This design was run with modified .lib files in place of the original ASAP7 PDK's. Gate delays, capacitances and power were changed (see the excerpt below), so these are not the results of the original ASAP7. The PDK's .lef, .gds and wire RC files are unchanged.

### config.mk
export PLATFORM = asap7
export DESIGN_NAME = gray_conv_scheduler
export DESIGN_NICKNAME = d
export VERILOG_FILES = /design/src/rtl/gray_sched_pkg.sv /design/src/rtl/rr_arbiter.sv /design/src/rtl/gray_conv_scheduler.sv
export SDC_FILE = /design/constraint.sdc
export NUM_CORES = 1
export LEC_CHECK = 0
export BUFFER_PORTS_ARGS = -buffer_cell BUFx2_ASAP7_75t_R
export CELL_PAD_IN_SITES_DETAIL_PLACEMENT = 2
export CELL_PAD_IN_SITES_GLOBAL_PLACEMENT = 2
export CORE_UTILIZATION = 35
export CORNER = WC
export CTS_CLUSTER_DIAMETER = 20
export DETAILED_ROUTE_END_ITERATION = 8
export GPL_TIMING_DRIVEN = 1
export PLACE_DENSITY_LB_ADDON = 0.05
export SYNTH_ARGS = -nofsm -noshare
export SYNTH_HDL_FRONTEND = slang
export SYNTH_SLANG_ARGS = --single-unit
export WC_NLDM_LIB_FILES = /design/modified/asap7sc7p5t_AO_RVT_SS_nldm_211120.lib /design/modified/asap7sc7p5t_INVBUF_RVT_SS_nldm_220122.lib /design/modified/asap7sc7p5t_OA_RVT_SS_nldm_211120.lib /design/modified/asap7sc7p5t_SIMPLE_RVT_SS_nldm_211120.lib /design/modified/asap7sc7p5t_SEQ_RVT_SS_nldm_220123.lib
### constraint.sdc
# times in ps, capacitances in fF
create_clock -name i_clk -period 590 [get_ports i_clk]
set_input_delay 147.5 -clock i_clk [delete_from_list [all_inputs] [get_ports i_clk]]
set_output_delay 147.5 -clock i_clk [all_outputs]
set_load 0.5 [all_outputs]
### src/rtl/gray_sched_pkg.sv
// gray_sched_pkg
// Shared definitions for the Gray conversion scheduler.
//   state_t  : scheduler FSM states (IDLE, GRANT, RESULT)
//   bin2gray : binary-to-Gray conversion; callers zero-extend their operand
//              to GRAY_MAX_W bits and truncate the result back to their own
//              width, which makes the one function usable for any word width
//              up to GRAY_MAX_W.
package gray_sched_pkg;

  typedef enum logic [1:0] {
    IDLE   = 2'd0,
    GRANT  = 2'd1,
    RESULT = 2'd2
  } state_t;

  localparam int GRAY_MAX_W = 32;

  // Zero-extension keeps the MSB rule intact: the bit above the operand's
  // MSB is 0, so g[msb] = b[msb] ^ 0 = b[msb].
  function automatic logic [GRAY_MAX_W-1:0] bin2gray(input logic [GRAY_MAX_W-1:0] b);
    return b ^ (b >> 1);
  endfunction

endpackage

### src/rtl/rr_arbiter.sv
// rr_arbiter
// Combinational round-robin winner search.
// Ports:
//   req  [N_REQ-1:0] : request vector
//   ptr  [IDW-1:0]   : index searched first; search proceeds upward, wrapping
//   gnt  [N_REQ-1:0] : one-hot winner (all zero when no request)
//   idx  [IDW-1:0]   : index of the winner (0 when no request)
//   hit              : at least one request is asserted
module rr_arbiter #(
  parameter int N_REQ = 4,
  parameter int IDW   = $clog2(N_REQ)
) (
  input  logic [N_REQ-1:0] req,
  input  logic [IDW-1:0]   ptr,
  output logic [N_REQ-1:0] gnt,
  output logic [IDW-1:0]   idx,
  output logic             hit
);

  logic [IDW-1:0] cand;

  // Walk the N_REQ candidates starting at ptr; the first asserted request
  // wins and later ones are masked by hit.
  always_comb begin
    gnt  = '0;
    idx  = '0;
    hit  = 1'b0;
    cand = '0;
    for (int i = 0; i < N_REQ; i++) begin
      cand = IDW'((int'(ptr) + i) % N_REQ);
      if (!hit && req[cand]) begin
        hit       = 1'b1;
        gnt[cand] = 1'b1;
        idx       = cand;
      end
    end
  end

endmodule

### src/rtl/gray_conv_scheduler.sv
// gray_conv_scheduler
// Arbitrates N_REQ requesters round-robin, converts the winner's binary
// operand to Gray code and presents it with a valid/ready handshake.
// Ports:
//   i_clk, i_rst      : clock, synchronous active-high reset
//   i_req [N_REQ]     : level-held requests, dropped once the grant is seen
//   i_binary          : packed operands, slice k belongs to requester k
//   o_gnt [N_REQ]     : one-hot grant, one cycle per accepted request
//   o_gray [WIDTH]    : registered Gray result
//   o_id              : index of the requester owning o_gray
//   o_valid, i_ready  : result handshake; transfer when both are high
//   o_busy            : high whenever the scheduler is not idle
module gray_conv_scheduler
  import gray_sched_pkg::*;
#(
  parameter int N_REQ = 4,
  parameter int WIDTH = 4
) (
  input  logic                     i_clk,
  input  logic                     i_rst,
  input  logic [N_REQ-1:0]         i_req,
  input  logic [N_REQ*WIDTH-1:0]   i_binary,
  output logic [N_REQ-1:0]         o_gnt,
  output logic [WIDTH-1:0]         o_gray,
  output logic [$clog2(N_REQ)-1:0] o_id,
  output logic                     o_valid,
  input  logic                     i_ready,
  output logic                     o_busy
);

  localparam int IDW = $clog2(N_REQ);

  state_t           state;
  logic [IDW-1:0]   ptr;
  logic [IDW-1:0]   lat_id;
  logic [WIDTH-1:0] lat_op;

  logic [N_REQ-1:0] win_gnt;
  logic [IDW-1:0]   win_idx;
  logic             win_hit;
  logic [WIDTH-1:0] win_op;

  rr_arbiter #(
    .N_REQ(N_REQ),
    .IDW  (IDW)
  ) u_arbiter (
    .req(i_req),
    .ptr(ptr),
    .gnt(win_gnt),
    .idx(win_idx),
    .hit(win_hit)
  );

  // Operand mux written with constant slice offsets so no wide computed
  // part-select index is needed.
  always_comb begin
    win_op = '0;
    for (int k = 0; k < N_REQ; k++) begin
      if (IDW'(k) == win_idx) begin
        win_op = i_binary[k*WIDTH +: WIDTH];
      end
    end
  end

  // The operand is captured at grant time, so whatever the requester does
  // with i_req/i_binary afterwards cannot disturb the conversion. Requests
  // seen outside IDLE are simply not looked at.
  always_ff @(posedge i_clk) begin
    if (i_rst) begin
      state   <= IDLE;
      ptr     <= '0;
      lat_id  <= '0;
      lat_op  <= '0;
      o_gnt   <= '0;
      o_gray  <= '0;
      o_id    <= '0;
      o_valid <= 1'b0;
    end else begin
      case (state)
        IDLE: begin
          if (win_hit) begin
            lat_id <= win_idx;
            lat_op <= win_op;
            o_gnt  <= win_gnt;
            state  <= GRANT;
          end
        end
        GRANT: begin
          o_gray  <= WIDTH'(bin2gray(GRAY_MAX_W'(lat_op)));
          o_id    <= lat_id;
          o_valid <= 1'b1;
          o_gnt   <= '0;
          state   <= RESULT;
        end
        RESULT: begin
          if (i_ready) begin
            o_valid <= 1'b0;
            ptr     <= IDW'((int'(o_id) + 1) % N_REQ);
            state   <= IDLE;
          end
        end
        default: begin
          o_gnt   <= '0;
          o_valid <= 1'b0;
          state   <= IDLE;
        end
      endcase
    end
  end

  assign o_busy = (state != IDLE);

endmodule
### asap7_excerpts/config.mk
# Some lines of asap7/config.mk
# The design's config.mk overrides what is set with ?=.
export DONT_USE_CELLS          = *x1p*_ASAP7* *xp*_ASAP7*
export DONT_USE_CELLS          += SDF* ICG*
export MIN_ROUTING_LAYER       ?= M2
export MIN_CLK_ROUTING_LAYER   ?= M4
export MAX_ROUTING_LAYER       ?= M7
### asap7_excerpts/tech.lef
# Some lines of asap7/lef/asap7_tech_1x_201209.lef
LAYER M2
  TYPE ROUTING ;
  DIRECTION HORIZONTAL ;
  WIDTH 0.018 ;
  PITCH 0.045 0.036 ;
END M2
LAYER M3
  TYPE ROUTING ;
  DIRECTION VERTICAL ;
  PITCH 0.036 ;
  WIDTH 0.018 ;
END M3
LAYER M4
  TYPE ROUTING ;
  DIRECTION HORIZONTAL ;
  PITCH 0.048 ;
  WIDTH 0.024 ;
END M4
LAYER M5
  TYPE ROUTING ;
  DIRECTION VERTICAL ;
  PITCH 0.048 ;
  WIDTH 0.024 ;
END M5
LAYER M6
  TYPE ROUTING ;
  DIRECTION HORIZONTAL ;
  PITCH 0.064 ;
  WIDTH 0.032 ;
END M6
LAYER M7
  TYPE ROUTING ;
  DIRECTION VERTICAL ;
  PITCH 0.064 ;
  WIDTH 0.032 ;
  TYPE ROUTING ;
  DIRECTION VERTICAL ;
END M7
# Some lines of asap7/lef/asap7sc7p5t_28_R_1x_220121a.lef
SITE asap7sc7p5t
  CLASS CORE ;
  SIZE 0.054 BY 0.270 ;
END asap7sc7p5t
### asap7_excerpts/setRC.tcl
# Some lines of asap7/setRC.tcl
# Resistance in kohm and capacitance in fF, per um of wire. Final timing uses extracted values instead.
set_layer_rc -layer M2 -resistance 4.62311E-02 -capacitance 1.84542E-01
set_layer_rc -layer M3 -resistance 3.63251E-02 -capacitance 1.53955E-01
set_layer_rc -layer M4 -resistance 2.03083E-02 -capacitance 1.89434E-01
set_layer_rc -layer M5 -resistance 1.93005E-02 -capacitance 1.71593E-01
set_layer_rc -layer M6 -resistance 1.18619E-02 -capacitance 1.76146E-01
set_layer_rc -layer M7 -resistance 1.25311E-02 -capacitance 1.47030E-01
set_wire_rc -signal -resistance 3.23151E-02 -capacitance 1.73323E-01
set_wire_rc -clock -resistance 5.13971E-02 -capacitance 1.44549E-01
### asap7_excerpts/modified/cells.lib
/* Modified .lib (not the original ASAP7 values) */
/* An excerpt, not the whole library; the values are the modified ones that the flow read. Cells:
   for some kinds of gate, the type with the most total area after synthesis. It also covers part of
   the worst setup path after layout. Some of that path's arcs have their delay table, with only the
   index points near the path's slews and loads. Further tables are examples, with their first few
   index points only. All files have the units and conditions of the first. Everything else is left
   out. */
/* /design/modified/asap7sc7p5t_AO_RVT_SS_nldm_211120.lib (modified) */
library (asap7sc7p5t_AO_RVT_SS_nldm_211120) {
  delay_model : table_lookup;
  capacitive_load_unit (1,ff);
  leakage_power_unit : "1pW";
  time_unit : "1ps";
  voltage_unit : "1V";
  input_threshold_pct_fall : 50;
  input_threshold_pct_rise : 50;
  nom_voltage : 0.63;
  output_threshold_pct_fall : 50;
  output_threshold_pct_rise : 50;
  slew_lower_threshold_pct_fall : 10;
  slew_lower_threshold_pct_rise : 10;
  slew_upper_threshold_pct_fall : 90;
  slew_upper_threshold_pct_rise : 90;
  lu_table_template (delay_template_7x7_x1) {
    variable_1 : input_net_transition;
    variable_2 : total_output_net_capacitance;
  }
  power_lut_template (power_template_7x7_x1) {
    variable_1 : input_transition_time;
    variable_2 : total_output_net_capacitance;
  }
  cell (AO21x1_ASAP7_75t_R) {
    area : 0.08748;
    leakage_power () {
      value : 1100.94;
    }
    pin (Y) {
      direction : output;
      function : "(A1 * A2) + (B)";
      timing () {
        related_pin : "A1";
        timing_sense : positive_unate;
        timing_type : combinational;
        cell_rise (delay_template_7x7_x1) {
          index_1 ("5, 10, 20");
          index_2 ("0.72, 1.44, 2.88");
          values ( \
            "18.3978, 22.3127, 29.5256", \
            "19.3393, 23.2565, 30.4683", \
            "21.1602, 25.0519, 32.266" \
          );
        }
      }
      internal_power () {
        related_pin : "B";
        when : "(!A1 * !A2)";
        rise_power (power_template_7x7_x1) {
          index_1 ("5, 10");
          index_2 ("0.72, 1.44, 2.88");
          values ( \
            "0.0602742, 0.0622515, 0.0637626", \
            "0.0585283, 0.060582, 0.0622359" \
          );
        }
      }
    }
    pin (A1) {
      direction : input;
      capacitance : 0.663713;
    }
    pin (A2) {
      direction : input;
      capacitance : 0.681445;
    }
    pin (B) {
      direction : input;
      capacitance : 0.682592;
    }
  }
}
/* /design/modified/asap7sc7p5t_INVBUF_RVT_SS_nldm_220122.lib (modified) */
library (asap7sc7p5t_INVBUF_RVT_SS_nldm_211120) {
  lu_table_template (delay_template_7x7_x1) {
    variable_1 : input_net_transition;
    variable_2 : total_output_net_capacitance;
  }
  cell (BUFx2_ASAP7_75t_R) {
    area : 0.0729;
    leakage_power () {
      value : 1320.13;
    }
    pin (Y) {
      direction : output;
      function : "A";
      timing () {
        related_pin : "A";
        timing_sense : positive_unate;
        timing_type : combinational;
        cell_rise (delay_template_7x7_x1) {
          index_1 ("10, 20, 40");
          index_2 ("1.44, 2.88");
          values ( \
            "23.1477, 27.8305", \
            "26.3094, 30.95", \
            "32.2978, 36.9564" \
          );
        }
      }
    }
    pin (A) {
      direction : input;
      capacitance : 0.48624;
    }
  }
  cell (INVx1_ASAP7_75t_R) {
    area : 0.04374;
    leakage_power () {
      value : 304.078;
    }
    pin (Y) {
      direction : output;
      function : "!A";
      timing () {
        related_pin : "A";
        timing_sense : negative_unate;
        timing_type : combinational;
        cell_rise (delay_template_7x7_x1) {
          index_1 ("5, 10, 20");
          index_2 ("0.72, 1.44");
          values ( \
            "7.05458, 10.3825", \
            "8.3109, 11.6618", \
            "10.7991, 14.2204" \
          );
        }
      }
    }
    pin (A) {
      direction : input;
      capacitance : 0.706095;
    }
  }
}
/* /design/modified/asap7sc7p5t_OA_RVT_SS_nldm_211120.lib (modified) */
library (asap7sc7p5t_OA_RVT_SS_nldm_211120) {
  lu_table_template (delay_template_7x7_x1) {
    variable_1 : input_net_transition;
    variable_2 : total_output_net_capacitance;
  }
  power_lut_template (power_template_7x7_x1) {
    variable_1 : input_transition_time;
    variable_2 : total_output_net_capacitance;
  }
  cell (OA211x2_ASAP7_75t_R) {
    area : 0.11664;
    leakage_power () {
      value : 1099.91;
    }
    pin (Y) {
      direction : output;
      function : "(A1 * B * C) + (A2 * B * C)";
      timing () {
        related_pin : "A1";
        timing_sense : positive_unate;
        timing_type : combinational;
        cell_rise (delay_template_7x7_x1) {
          index_1 ("5, 10, 20");
          index_2 ("1.44, 2.88, 5.76");
          values ( \
            "29.1321, 34.156, 42.5655", \
            "30.2005, 35.212, 43.6317", \
            "32.4807, 37.5069, 45.9119" \
          );
        }
      }
      internal_power () {
        related_pin : "C";
        when : "(!A1 * A2 * B)";
        rise_power (power_template_7x7_x1) {
          index_1 ("5, 10");
          index_2 ("1.44, 2.88");
          values ( \
            "0.0850804, 0.08731", \
            "0.0846803, 0.0869164" \
          );
        }
      }
    }
    pin (A1) {
      direction : input;
      capacitance : 0.411791;
    }
    pin (A2) {
      direction : input;
      capacitance : 0.438077;
    }
    pin (B) {
      direction : input;
      capacitance : 0.332097;
    }
    pin (C) {
      direction : input;
      capacitance : 0.341392;
    }
  }
}
/* /design/modified/asap7sc7p5t_SIMPLE_RVT_SS_nldm_211120.lib (modified) */
library (asap7sc7p5t_SIMPLE_RVT_SS_nldm_211120) {
  lu_table_template (delay_template_7x7_x1) {
    variable_1 : input_net_transition;
    variable_2 : total_output_net_capacitance;
  }
  cell (AND2x2_ASAP7_75t_R) {
    area : 0.08748;
    leakage_power () {
      value : 1716.43;
    }
    pin (Y) {
      direction : output;
      function : "(A * B)";
      timing () {
        related_pin : "A";
        timing_sense : positive_unate;
        timing_type : combinational;
        cell_rise (delay_template_7x7_x1) {
          index_1 ("5, 10, 20");
          index_2 ("1.44, 2.88, 5.76");
          values ( \
            "17.8489, 21.4278, 27.7313", \
            "18.7484, 22.3255, 28.6334", \
            "20.4007, 23.9667, 30.2727" \
          );
        }
      }
    }
    pin (A) {
      direction : input;
      capacitance : 0.456446;
    }
    pin (B) {
      direction : input;
      capacitance : 0.500196;
    }
  }
  cell (NAND2x1_ASAP7_75t_R) {
    area : 0.08748;
    leakage_power () {
      value : 764.925;
    }
    pin (Y) {
      direction : output;
      function : "(!A) + (!B)";
      timing () {
        related_pin : "A";
        timing_sense : negative_unate;
        timing_type : combinational;
        cell_rise (delay_template_7x7_x1) {
          index_1 ("40, 80, 160");
          index_2 ("0.72, 1.44");
          values ( \
            "17.8512, 21.4783", \
            "24.1027, 29.0531", \
            "32.743, 39.5349" \
          );
        }
      }
    }
    pin (A) {
      direction : input;
      capacitance : 1.09138;
    }
    pin (B) {
      direction : input;
      capacitance : 1.09084;
    }
  }
  cell (NOR2x1_ASAP7_75t_R) {
    area : 0.08748;
    leakage_power () {
      value : 1014.4;
    }
    pin (Y) {
      direction : output;
      function : "(!A * !B)";
      timing () {
        related_pin : "A";
        timing_sense : negative_unate;
        timing_type : combinational;
        cell_rise (delay_template_7x7_x1) {
          index_1 ("5, 10");
          index_2 ("0.72, 1.44");
          values ( \
            "15.0603, 20.0824", \
            "16.8229, 21.8823" \
          );
        }
      }
    }
    pin (A) {
      direction : input;
      capacitance : 1.02482;
    }
    pin (B) {
      direction : input;
      capacitance : 1.04166;
    }
  }
  cell (OR3x1_ASAP7_75t_R) {
    area : 0.08748;
    leakage_power () {
      value : 865.253;
    }
    pin (Y) {
      direction : output;
      function : "(A) + (B) + (C)";
      timing () {
        related_pin : "A";
        timing_sense : positive_unate;
        timing_type : combinational;
        cell_rise (delay_template_7x7_x1) {
          index_1 ("5, 10");
          index_2 ("0.72, 1.44, 2.88");
          values ( \
            "13.8606, 17.3719, 24.1005", \
            "15.1171, 18.6458, 25.406" \
          );
        }
      }
    }
    pin (A) {
      direction : input;
      capacitance : 0.58213;
    }
    pin (B) {
      direction : input;
      capacitance : 0.541557;
    }
    pin (C) {
      direction : input;
      capacitance : 0.542109;
    }
  }
  cell (XOR2x2_ASAP7_75t_R) {
    area : 0.16038;
    leakage_power () {
      value : 2172.41;
    }
    pin (Y) {
      direction : output;
      function : "(A * !B) + (!A * B)";
      timing () {
        related_pin : "A";
        timing_sense : positive_unate;
        timing_type : combinational;
        when : "!B";
        cell_rise (delay_template_7x7_x1) {
          index_1 ("5, 10, 20");
          index_2 ("1.44, 2.88, 5.76");
          values ( \
            "32.3966, 38.3846, 48.7019", \
            "33.8251, 39.8003, 50.1103", \
            "36.2859, 42.2609, 52.5543" \
          );
        }
      }
    }
    pin (A) {
      direction : input;
      capacitance : 0.762529;
    }
    pin (B) {
      direction : input;
      capacitance : 0.81104;
    }
  }
}
/* /design/modified/asap7sc7p5t_SEQ_RVT_SS_nldm_220123.lib (modified) */
library (asap7sc7p5t_SEQ_RVT_SS_nldm_220123) {
  lu_table_template (delay_template_7x7) {
    variable_1 : input_net_transition;
    variable_2 : total_output_net_capacitance;
  }
  power_lut_template (passive_power_template_7x1) {
    variable_1 : input_transition_time;
  }
  cell (DFFHQNx1_ASAP7_75t_R) {
    area : 0.2916;
    leakage_power () {
      value : 1794.5;
    }
    pin (QN) {
      direction : output;
      function : "IQN";
      timing () {
        related_pin : "CLK";
        timing_sense : non_unate;
        timing_type : rising_edge;
        cell_fall (delay_template_7x7) {
          index_1 ("20, 40, 80, 160");
          index_2 ("11.52, 23.04");
          values ( \
            "148.871, 207.139", \
            "155.899, 214.114", \
            "166.746, 224.965", \
            "182, 240.218" \
          );
        }
      }
    }
    pin (CLK) {
      direction : input;
      capacitance : 0.549365;
      internal_power () {
        when : "(!D * !QN)";
        fall_power (passive_power_template_7x1) {
          index_1 ("5, 10");
          values ( \
            "0.437763, 0.435723" \
          );
        }
      }
    }
    pin (D) {
      direction : input;
      capacitance : 0.645413;
    }
    ff (IQN,IQNN) {
      clocked_on : "CLK";
      next_state : "!D";
    }
  }
}
(results with the modified .lib)
# Yosys cells after proc, flatten, opt, wreduce, memory -nomap -nowiden
# Index checks and enable logic that the tools add are counted.
# classes
add_sub_neg	4
magnitude_cmp	8
eq_ne	7
mux	39
bitwise	6
reduce_logical	18
# ops
operator	count
4-bit 2-to-1 mux	9
1-bit 2-to-1 mux	13
2-bit by 3-bit less-than comparator with 1-bit output, second input constant	4
2-bit 2-to-1 mux	6
4-bit OR	3
2-bit AND reduction	5
1-bit binary-select mux with 2-bit select	4
1-bit demux with 2-bit select	4
2-bit by 1-bit greater-or-equal comparator with 1-bit output, second input constant	4
4-bit case mux with 2 select lines	1
1-bit logical AND	7
2-bit case mux with 3 select lines	1
2-bit by 1-bit adder with 2-bit output, second input constant	2
2-bit adder, second input constant	2
2-bit == test, first input constant	2
2-bit zero test	2
4-bit by 3-bit bitwise XOR with 4-bit output	1
1-bit zero test	3
1-bit case mux with 3 select lines	1
1-bit by 2-bit == test with 1-bit output, first input constant	1
2-bit by 1-bit == test with 1-bit output, second input constant	1
2-bit == test, second input constant	1
2-bit by 1-bit != test with 1-bit output, second input constant	1
2-bit != test, second input constant	1
other kinds (2)	3
# word_totals
ff_bits	21
in_bits	23
output_inout_bits	12

# Depth between registers and ports, before layout
# depth
ltp_word	17
depth_mapped	9
ltp_nobuf	6

# By module
# From an unflattened synthesis, not the netlist that was laid out.
# unflattened
cells_unflattened	180
area_unflattened_um2	20.966
# modules_own_cells
mod	instances	cells_per_inst	area_per_inst_um2	seq_area_each_um2
gray_conv_scheduler	1	142	16.782	6.124
rr_arbiter	1	38	4.184	0.000

# Least setup slack after synthesis
# Ideal clock, no wire load.
# synth_timing
path_type	input -> register
startpoint	in i_req[1]
endpoint	reg lat_op[2]
setup_time_ps	8.2
t_arrival_ps	359.4
t_required_ps	581.8
setup_slack_ps	222.4
cell_stages	8
path_buffers	2
cell_sequence	INVx1 > OA211x2 > OA21x2 > BUFx3 > AND2x2 > AO21x1 > OA211x2 > BUFx3
# synth_between
elab_chain_len	17
elab_cells_between_ends	31
# synth_rtl
item	line	source
start: declaration	gray_conv_scheduler.sv:21	input logic [N_REQ-1:0] i_req,
1-bit binary-select mux with 2-bit select	rr_arbiter.sv:31	if (!hit && req[cand]) begin
1-bit 2-to-1 mux (not written as such)	rr_arbiter.sv:31	
1-bit 2-to-1 mux	rr_arbiter.sv:31	
1-bit zero test	rr_arbiter.sv:31	
1-bit logical AND	rr_arbiter.sv:31	
1-bit 2-to-1 mux	rr_arbiter.sv:31	
1-bit zero test	rr_arbiter.sv:31	
1-bit logical AND	rr_arbiter.sv:31	
1-bit 2-to-1 mux	rr_arbiter.sv:31	
1-bit zero test	rr_arbiter.sv:31	
1-bit logical AND	rr_arbiter.sv:31	
2-bit 2-to-1 mux	rr_arbiter.sv:31	
2-bit zero test	gray_conv_scheduler.sv:59	if (IDW'(k) == win_idx) begin
4-bit 2-to-1 mux (4 in a row)	gray_conv_scheduler.sv:59	
end signal: assignment	gray_conv_scheduler.sv:83	lat_op <= win_op;
end: declaration	gray_conv_scheduler.sv:36	logic [WIDTH-1:0] lat_op;
# Parallel ways exist; a longest one is shown, timed or not. The select of a mux whose other input is x is not followed.
# A chain may end at the register's enable or synchronous reset.

# Worst setup path in the final report
# layout_timing
startpoint	reg state[1]
endpoint	out o_busy
# layout_between
elab_chain_len	1
# layout_rtl
item	line	source
start: declaration	gray_conv_scheduler.sv:33	state_t state;
start signal: assignment	gray_conv_scheduler.sv:70	state <= IDLE;
start signal: assignment	gray_conv_scheduler.sv:85	state <= GRANT;
start signal: assignment	gray_conv_scheduler.sv:93	state <= RESULT;
2-bit nonzero test	gray_conv_scheduler.sv:111	assign o_busy = (state != IDLE);
end: declaration	gray_conv_scheduler.sv:28	output logic o_busy
# No other way between the ends.

# Cells and area after synthesis, for the excerpt's cell types
# synth_cell_usage
cell_type	count	area_um2
DFFHQNx1	21	6.124
OA211x2	13	1.516
AO21x1	14	1.225
BUFx2	15	1.094
INVx1	23	1.006
XOR2x2	4	0.642
AND2x2	6	0.525
NAND2x1	6	0.525
NOR2x1	6	0.525
OR3x1	2	0.175
types not in the excerpt (17)	30	3.835
all cells	140	17.190

# Worst setup path after layout, arc by arc
# Extracted parasitics: loads include the wires, and delays are computed at the effective capacitance, not at the whole load.
# layout_launch
path_type	register -> output
launch_clk_at_ps	63.5
# layout_path_arcs
cell_type	pins	edge_in_out	input_wire_delay_ps	in_slew_ps	output_load_fF	arc_delay_ps	out_arrival_ps
DFFHQNx1	CLK to QN	rise to fall	0.0	56.2	12.70	165.7	229.2
NAND2x1	A to Y	fall to rise	0.6	155.7	0.53	30.5	260.3
BUFx2	A to Y	rise to rise	0.0	32.5	0.68	27.6	288.0
# layout_capture
t_arrival_ps	288.0
t_required_ps	442.5
setup_slack_ps	154.5

(results with the modified .lib)
==> impl_metrics.toml <==
[floorplan]
start_util = 0.366
core_area_um2 = 47.0
die_x_um = 9.01
die-area_um2 = 81.1
dieHeight_um = 9.01
ios = 35
rows = 25

[synthesis]
syn_area_per_cell_um2 = 0.123
ys_seq_area_frac = 0.356
synth_area_um2 = 17.2
syn_nets = 163
synthCells = 140
yosys.cell_types.count = 27
ys_ff_latch = 21
ys_warn_count = 1

[hold_path]
whs_path_depth = 2
worstHoldEndpoint = "o_gnt[3]"
hold_class = "flop to flop"
min_from = "o_gnt[3]"

[setup_path]
reg2reg_to = "lat_op[0]"
max_stage_delay_ps = 166
crit_buf_inv = 1
rrSetupSlack_ps = 228
worstSetupPathType = "flop to output pin"
rr_worst_depth = 6
cp_max_fo = 14
cp-end-kind = "output pin"
path_delay_family = "flip-flops"
crit_chain = "NAND2x1, BUFx2"
critical-path-slowest-cell = "DFFHQNx1"
cp.required_ps = 443
startpoint_type = "flop"
r2r_start = "ptr[1]"
cp.arrival_ps = 288

[run_status]
status = "finished, final reports clean"

[routing]
dr.pass1.iters = 3
wl_um = 361
via_count = 1230
wl_per_cell_um = 1.73
viasPerCell = 5.89
ant_nets = 0
drt_iter0_markers = 14
drc = 0

[global_route]
grt_util_all_layers = 0.0596
grt_overflow = 0
grt_pass1_wl_um = 603
grt_max_degree = 15
grt_pass1_vias = 1333

[placed_design]
hpwl_um = 295
placedInstanceArea_um2 = 19.6
io_buffer_count = 34
gp_congestion = 0.508
post-place-ws_ps = 174

[clock_tree]
htree_levels = 1
cts_setup_buffers = 0
ctsHoldBuffers = 0
cts_resized = 0
tritoncts = "built"
cts_sinks = 21
cts_buffers = 3
cts-root-buf = "BUFx2"
cts_buffer_depth = 2
clkLatencyLatePin_ps = 64
cts.clk_slew.worst_paths_ps = 56

[sta]
fmax_mhz = 2300
skew_ps = 6.08
setup_slack_ps = 154
finalMaxSlewViolations = 0
tns_ps = 0
max-slew-margin-rel = 0.357
finalSetupViolCount = 0
rsz0062_at_grt = "false"
tightest_slew_ps = 206
hold_viol_final = 0
period_share = 0.738
period_minus_slack_ps = 436

[power_and_ir_drop]
ir_drop_mv = 0.747
comb_power_share = 0.265
power.switching_uw = 25.9
leakage_nw = 140
power_frac_clock = 0.205
p_sw_frac = 0.336
power_uw = 77.0
intPower_uw = 51.0
pwr-share-seq = 0.530
p_per_area_nw_per_um2 = 3860

[finish]
n_antenna_cell = 0
drive_gt1_frac = 0.428
num-fill-cells = 317
final_area_um2 = 19.9
fin_util = 0.424
nets = 183
layout-area-overhead-vs-synth_pct = 15.9

[run]
max_cap_violations = 0
## cell type report
cell class | count | area, um2 | share of cell area
Clock buffer | 4 | 0.335 | 0.0168
Sequential cell | 21 | 6.12 | 0.307
Tap cell | 50 | 1.46 | 0.0732
Inverter | 23 | 1.01 | 0.0505
Timing Repair Buffer | 34 | 2.48 | 0.124
Multi-Input combinational cell | 77 | 8.53 | 0.428
## registers in the layout, indices dropped and copies added, names as in the netlist
register  cells
lat_op        4
o_id          2
lat_id        2
o_valid       1
ptr           2
state         2
o_gnt         4
o_gray        4
## metrics by stage
stage,cells,hold WS (ps)
finish,209,85.1
detailed placement,205,86.2
global route,209,86.8
floorplan,140,84.3
CTS,209,85.9
global placement,205,85.6
## cell usage in the layout (no fill, tap or decap)
| cell | count |
|---|---|
| XOR2x2 | 4 |
| OAI21x1 | 2 |
| AND3x1 | 1 |
| OA211x2 | 13 |
| OR3x1 | 2 |
| BUFx2 | 37 |
| AOI211x1 | 1 |
| AO221x1 | 2 |
| AO32x1 | 4 |
| OR4x1 | 1 |
| NOR2x1 | 6 |
| NAND2x1 | 6 |
| AND4x2 | 2 |
| AND2x2 | 6 |
| AO21x1 | 14 |
| OR2x4 | 1 |
| AOI22x1 | 1 |
| DFFHQNx1 | 21 |
| OA21x2 | 1 |
| NAND3x1 | 1 |
| AOI21x1 | 2 |
| AO22x1 | 4 |
| AO222x2 | 3 |
| INVx1 | 23 |
| BUFx5 | 1 |
## worst min-delay path, stage by stage, from the launching register on
cell	delay, ps
DFFHQNx1	82
INVx1	11
AO32x1	22
## cells in the mapped netlist
library cell  count  area, um2
OR2x4             1      0.117
NAND3x1           1      0.160
DFFHQNx1         21       6.12
OR4x1             1      0.102
AOI22x1           1      0.146
NAND2x1           6      0.525
BUFx2            15       1.09
BUFx6f            1      0.146
AO221x1           2      0.292
AO21x1           14       1.22
AOI21x1           2      0.233
BUFx3             2      0.175
AND4x2            2      0.233
OA211x2          13       1.52
AOI211x1          1      0.175
AO32x1            4      0.467
AO22x1            4      0.525
NOR2x1            6      0.525
OAI21x1           2      0.233
AND3x1            1     0.0875
AND2x2            6      0.525
BUFx4f            1      0.117
INVx1            23       1.01
OR3x1             2      0.175
XOR2x2            4      0.642
OA21x2            1      0.102
AO222x2           3      0.525
## kinds of logic after synthesis
group                     synth area share
AOI/OAI and AO/OA                    0.316
xor gates and xnor gates            0.0373
buffers and inverters                0.148
DFF                                  0.356
and+or+nand+nor                      0.142
## routing by layer
metal | up-vias | GRT usage | wire length, um
M3 | 61 | 0.114 | 167
M2 | 642 | 0.127 | 144
M4 | 15 | 0.0281 | 34
M7 | - | 0 | 0
M1 | 512 | - | -
M5 | 0 | 0.0218 | 14
M6 | 0 | 0 | 0
## power by group through the flow
stage	clock, mW	combinational [mW]	sequential [mW]
CTS	0.0162	0.0207	0.0409
finish	0.0158	0.0204	0.0408
global route	0.0170	0.0220	0.0412
detailed placement	0	0.0206	0.0423
floorplan	0	0.0181	0.0411
global placement	0	0.0204	0.0421
## worst max-delay path by stage
stage,from,cells after the start,end,slack (ps)
floorplan,i_req[1],8,lat_op[2],222
global placement,i_req[1],7,lat_op[3],180
detailed placement,i_req[1],7,lat_op[0],174
CTS,state[1],2,o_busy,152
global route,state[1],2,o_busy,141
finish,state[1],2,o_busy,154
No activity file was read; power rests on OpenSTA's default activity.
